===== src/rtl/sync_down_timer.sv =====
// Loadable down-counter with one-shot / periodic auto-reload, terminal-count pulse,
// sticky interrupt and a combinational borrow-out for cascading further stages.
module sync_down_timer #(
  parameter int WIDTH = 16
) (
  input  logic             CLK,
  input  logic             RESETL,
  input  logic             WR,
  input  logic [WIDTH-1:0] DIN,
  input  logic             START,
  input  logic             STOP,
  input  logic             MODE,
  input  logic             CI,
  input  logic             IACK,
  output logic [WIDTH-1:0] Q,
  output logic             TC,
  output logic             INT,
  output logic             RUN,
  output logic             BO
);

  typedef enum logic [1:0] {
    ST_IDLE  = 2'd0,
    ST_COUNT = 2'd1,
    ST_DONE  = 2'd2
  } state_t;

  localparam logic [WIDTH-1:0] ZERO_C = {WIDTH{1'b0}};
  localparam logic [WIDTH-1:0] ONE_C  = {{(WIDTH-1){1'b0}}, 1'b1};

  state_t           state_q;
  logic [WIDTH-1:0] q_q;
  logic [WIDTH-1:0] reload_q;
  logic             tc_q;
  logic             int_q;
  logic [WIDTH-1:0] load_val_s;
  logic             terminal_s;

  // Start value bypasses the reload register when written on the same edge;
  // a terminal edge only exists when neither STOP nor START overrides it.
  always_comb begin
    load_val_s = reload_q;
    terminal_s = 1'b0;
    if (WR) begin
      load_val_s = DIN;
    end else begin
      load_val_s = reload_q;
    end
    if ((state_q == ST_COUNT) && !STOP && !START && CI && (q_q == ZERO_C)) begin
      terminal_s = 1'b1;
    end else begin
      terminal_s = 1'b0;
    end
  end

  // Control FSM, counter, reload register and registered flags.
  always_ff @(posedge CLK or negedge RESETL) begin
    if (!RESETL) begin
      state_q  <= ST_IDLE;
      q_q      <= ZERO_C;
      reload_q <= ZERO_C;
      tc_q     <= 1'b0;
      int_q    <= 1'b0;
    end else begin
      if (WR) begin
        reload_q <= DIN;
      end
      tc_q <= terminal_s;
      if (terminal_s) begin
        int_q <= 1'b1;
      end else if (IACK) begin
        int_q <= 1'b0;
      end
      if (STOP) begin
        state_q <= ST_IDLE;
      end else if (START) begin
        q_q     <= load_val_s;
        state_q <= ST_COUNT;
      end else begin
        case (state_q)
          ST_COUNT: begin
            if (CI) begin
              if (q_q == ZERO_C) begin
                // MODE is only looked at here, so changing it mid-count is harmless.
                if (MODE) begin
                  q_q <= reload_q;
                end else begin
                  state_q <= ST_DONE;
                end
              end else begin
                q_q <= q_q - ONE_C;
              end
            end
          end
          ST_IDLE: begin
            state_q <= ST_IDLE;
          end
          ST_DONE: begin
            state_q <= ST_DONE;
          end
          default: begin
            state_q <= ST_IDLE;
          end
        endcase
      end
    end
  end

  assign Q   = q_q;
  assign TC  = tc_q;
  assign INT = int_q;
  assign RUN = (state_q == ST_COUNT);
  assign BO  = CI & RUN & (q_q == ZERO_C);

endmodule


===== config.mk =====
export PLATFORM = ihp-sg13g2
export DESIGN_NAME = sync_down_timer
export DESIGN_NICKNAME = d
export VERILOG_FILES = /design/src/rtl/sync_down_timer.sv
export SDC_FILE = /design/constraint.sdc
export NUM_CORES = 1
export LEC_CHECK = 0
export ABC_AREA = 1
export BUFFER_PORTS_ARGS = -buffer_cell sg13g2_buf_2
export CAP_MARGIN = 5
export CELL_PAD_IN_SITES_DETAIL_PLACEMENT = 0
export CELL_PAD_IN_SITES_GLOBAL_PLACEMENT = 1
export CORE_MARGIN = 22
export CORE_UTILIZATION = 45
export CTS_CLUSTER_DIAMETER = 40
export DETAILED_ROUTE_END_ITERATION = 6
export GPL_ROUTABILITY_DRIVEN = 0
export PLACE_DENSITY_LB_ADDON = 0.1
export SLEW_MARGIN = 15
export SYNTH_ARGS = -nofsm -noshare
export SYNTH_HDL_FRONTEND = slang
export SYNTH_SLANG_ARGS = --single-unit

===== constraint.sdc =====
create_clock -name CLK -period 2.75 [get_ports CLK]
set_clock_uncertainty 0.1 [all_clocks]
set_input_delay 0.275 -clock CLK [delete_from_list [all_inputs] [get_ports CLK]]
set_output_delay 0.275 -clock CLK [all_outputs]
set_load 0.03 [all_outputs]

==> flow_metrics.py <==
metrics = {
    "timing": {
        "setup_tns_ps": 0,
        "fmax_ghz": 0.456,
        "drv_fanout": 0,
        "setup_slack_ps": 555,
        "rsz0062_at_grt": "false",
        "maxSlewHeadroom": 0.889,
        "tightestPinTransition_ps": 279,
        "drv_slew": 0,
        "setup_viol": 0,
        "finalCriticalPeriod_ps": 2200,
        "finalHoldViolations": 0,
        "period_share": 0.798,
        "finalHoldWorstSlack_ps": 90.5,
    },
    "yosys": {
        "synth_cell_type_count": 21,
        "seq_area_frac_synth": 0.474,
        "synth_area_leader_cell": "dfrbpq_1",
        "synth.most_common_cell": "nand2_1",
        "synth-main-ff-cell": "dfrbpq_1",
        "yosys-top-cells-area": "dfrbpq_1 47%, nand2_1 23%, nand3_1 5.6%, inv_1 4.8%, o21ai_1 4.6%",
        "ys_top_cells_by_count": "116 x nand2_1, 36 x dfrbpq_1, 33 x inv_1",
        "synth.net_count": 309,
        "ys_ff_latch": 36,
        "avgSynthCellArea_sq_um": 13.1,
        "yosysTopAreaCellShare": 0.474,
        "postSynthCellCount": 285,
        "synth_warnings": 1,
        "synthesis.area_sq_um": 3720,
    },
    "cts": {
        "cts_tree": "done",
        "htree_levels": 3,
        "cts_resized": 0,
        "clk_latency_ps": 230,
        "cts_buffer_depth": 2,
        "cts.clk_slew.worst_paths_ps": 40,
        "root_buffer": "buf_4",
        "cts_setup_buffers": 0,
        "ctsHoldBuffers": 0,
        "cts_buffers": 9,
        "clock_sinks": 36,
    },
    "worst_setup_path": {
        "start_kind": "flop",
        "reg2reg_depth": 14,
        "required_ps": 2760,
        "regToRegStartpoint": "Q[0]",
        "crit_top_cell": "nand2_1",
        "cp.arrival_ps": 2210,
        "setup.worst_path.end_class": "flop",
        "critPathSlowestCell": "nand4_1",
        "r2r_slack_ps": 550,
        "worstPathMaxFanout": 8,
        "critPathKind": "reg -> reg",
        "crit_start": "Q[0]",
        "path_cells": "nor2_2, nand4_1, nor3_2, nand4_1, nor3_2, nand3_1, nor2_2, buf_1, buf_1, nand2_1, nand2_1, nand2_1, nand2_1, nand2_1",
        "cp_slowest_stage_delay_ps": 280,
    },
    "drt": {
        "vias_per_cell": 5.34,
        "metal3_length_um": 3330,
        "finalWirelength_um": 7410,
        "metal2_length_um": 3980,
        "ant_nets": 0,
        "drc": 0,
        "wl_metal4_um": 94,
        "drtIter0Drc": 51,
        "wire_per_inst_um": 21.1,
        "vias": 1874,
        "drt-pass1-iter-count": 4,
    },
    "final_layout": {
        "diodes": 0,
        "nFillCells": 477,
        "area_growth_pct": 16.3,
        "final_area_sq_um": 4330,
        "multi_input_area_sq_um": 1680,
        "seqCellArea_sq_um": 1760,
        "drive_gt1_frac": 0.165,
        "final_nets": 373,
    },
    "pwr": {
        "powerDensity_nw_per_um2": 320,
        "leakagePower_nw": 235,
        "irDropWorstVdd_mv": 2.53,
        "total_power_mw": 1.38,
    },
    "min_path": {
        "min-delay-start": "IACK",
        "hp-class": "in -> reg",
        "hold_depth": 2,
    },
    "placed_design": {
        "pre_cts_ws_ps": 565,
        "portBuffers": 43,
        "post-dp-hpwl_um": 5830,
        "dpl-instance-area_sq_um": 4170,
    },
    "global_routing": {
        "grt_max_degree": 9,
        "grt_pass1_wl_um": 12000,
        "antenna_found_initial": 0,
        "grt_usage": 0.0605,
        "grt-ovfl-total": 0,
        "grt_pass1_vias": 1990,
    },
    "floorplanning": {
        "rows": 23,
        "nWellTaps": 0,
        "ioPinCount": 44,
        "initial_core_util": 0.472,
        "fp.dieH_um": 135,
        "die-width_um": 135,
        "coreArea_sq_um": 7890,
        "fp.dieArea_sq_um": 18200,
    },
    "job": {
        "maxCapViolCount": 0,
    },
    "status": {
        "status": "complete, no violations",
    },
}
report_power, final:
group | total [mW] | internal (mW) | switching, mW
Clock | 0.247 | 0.124 | 0.123
Combinational | 0.289 | 0.109 | 0.181
Sequential | 0.847 | 0.799 | 0.0480
placed cells by master, fill, tap and decap left out:
| cell type | synthesis | layout |
|---|---|---|
| nor2_1 | 9 | 9 |
| nor3_1 | 4 | 4 |
| mux2_1 | 2 | 2 |
| o21ai_1 | 19 | 19 |
| nor2_2 | 2 | 2 |
| nand3_1 | 23 | 23 |
| buf_1 | 10 | 22 |
| nand3b_1 | 1 | 1 |
| a21oi_1 | 16 | 16 |
| dfrbpq_1 | 36 | 36 |
| xnor2_1 | 1 | 1 |
| buf_4 | 1 | 9 |
| buf_2 | 1 | 43 |
| nand2_2 | 2 | 2 |
| inv_1 | 33 | 37 |
| nand2_1 | 116 | 116 |
| xor2_1 | 1 | 1 |
| nand4_1 | 2 | 2 |
| nor3_2 | 2 | 2 |
| nand2b_1 | 2 | 2 |
| nor2b_1 | 2 | 2 |
per-stage QoR:
stage                     std cells  utilization
after global routing            351        0.549
after CTS                       351        0.549
after floorplan                 285            -
after global placement          338        0.529
final                           351        0.549
after detailed placement        338        0.529
registers in the layout, summed over array words and instances, names as in the netlist:
register  count
reload_q     16
INT           1
Q            16
state_q       2
TC            1
cell families (layout without fill, tap and decap cells):
kind of cell    after synthesis  after routing  synth area share
simple gates                165            165             0.349
buf+inv                      45            111            0.0741
flops                        36             36             0.474
compound gates               35             35            0.0853
xor+xnor                      2              2           0.00780
mux                           2              2           0.00975
critical path: cells and delay by family (launching register included):
kind          cells  cell delay [ps]
flops             1              240
simple gates     12             1340
buf+inv           2              390
worst paths after layout:
kind / endpoint
setup / recovery: Q[7]
hold / removal: INT
setup reg to reg: Q[7]
hold reg to reg: INT
max in group asynchronous: reload_q[0]
min in group asynchronous: reload_q[12]
cell type report:
| cell class | instances | area share |
|---|---|---|
| repair buffers | 65 | 0.127 |
| multi-input cells | 204 | 0.389 |
| flip-flops and latches | 36 | 0.408 |
| clock inverters | 4 | 0.00503 |
| inverters | 33 | 0.0415 |
| clock buffers | 9 | 0.0302 |
metal layers:
layer   vias up  share of wire  track usage
Metal1     1053              -            -
Metal2      807           0.54        0.154
Metal3       14           0.45       0.0956
Metal4        0          0.013            0
Metal5        -              0            0
Power figures use the tool's default switching activity.
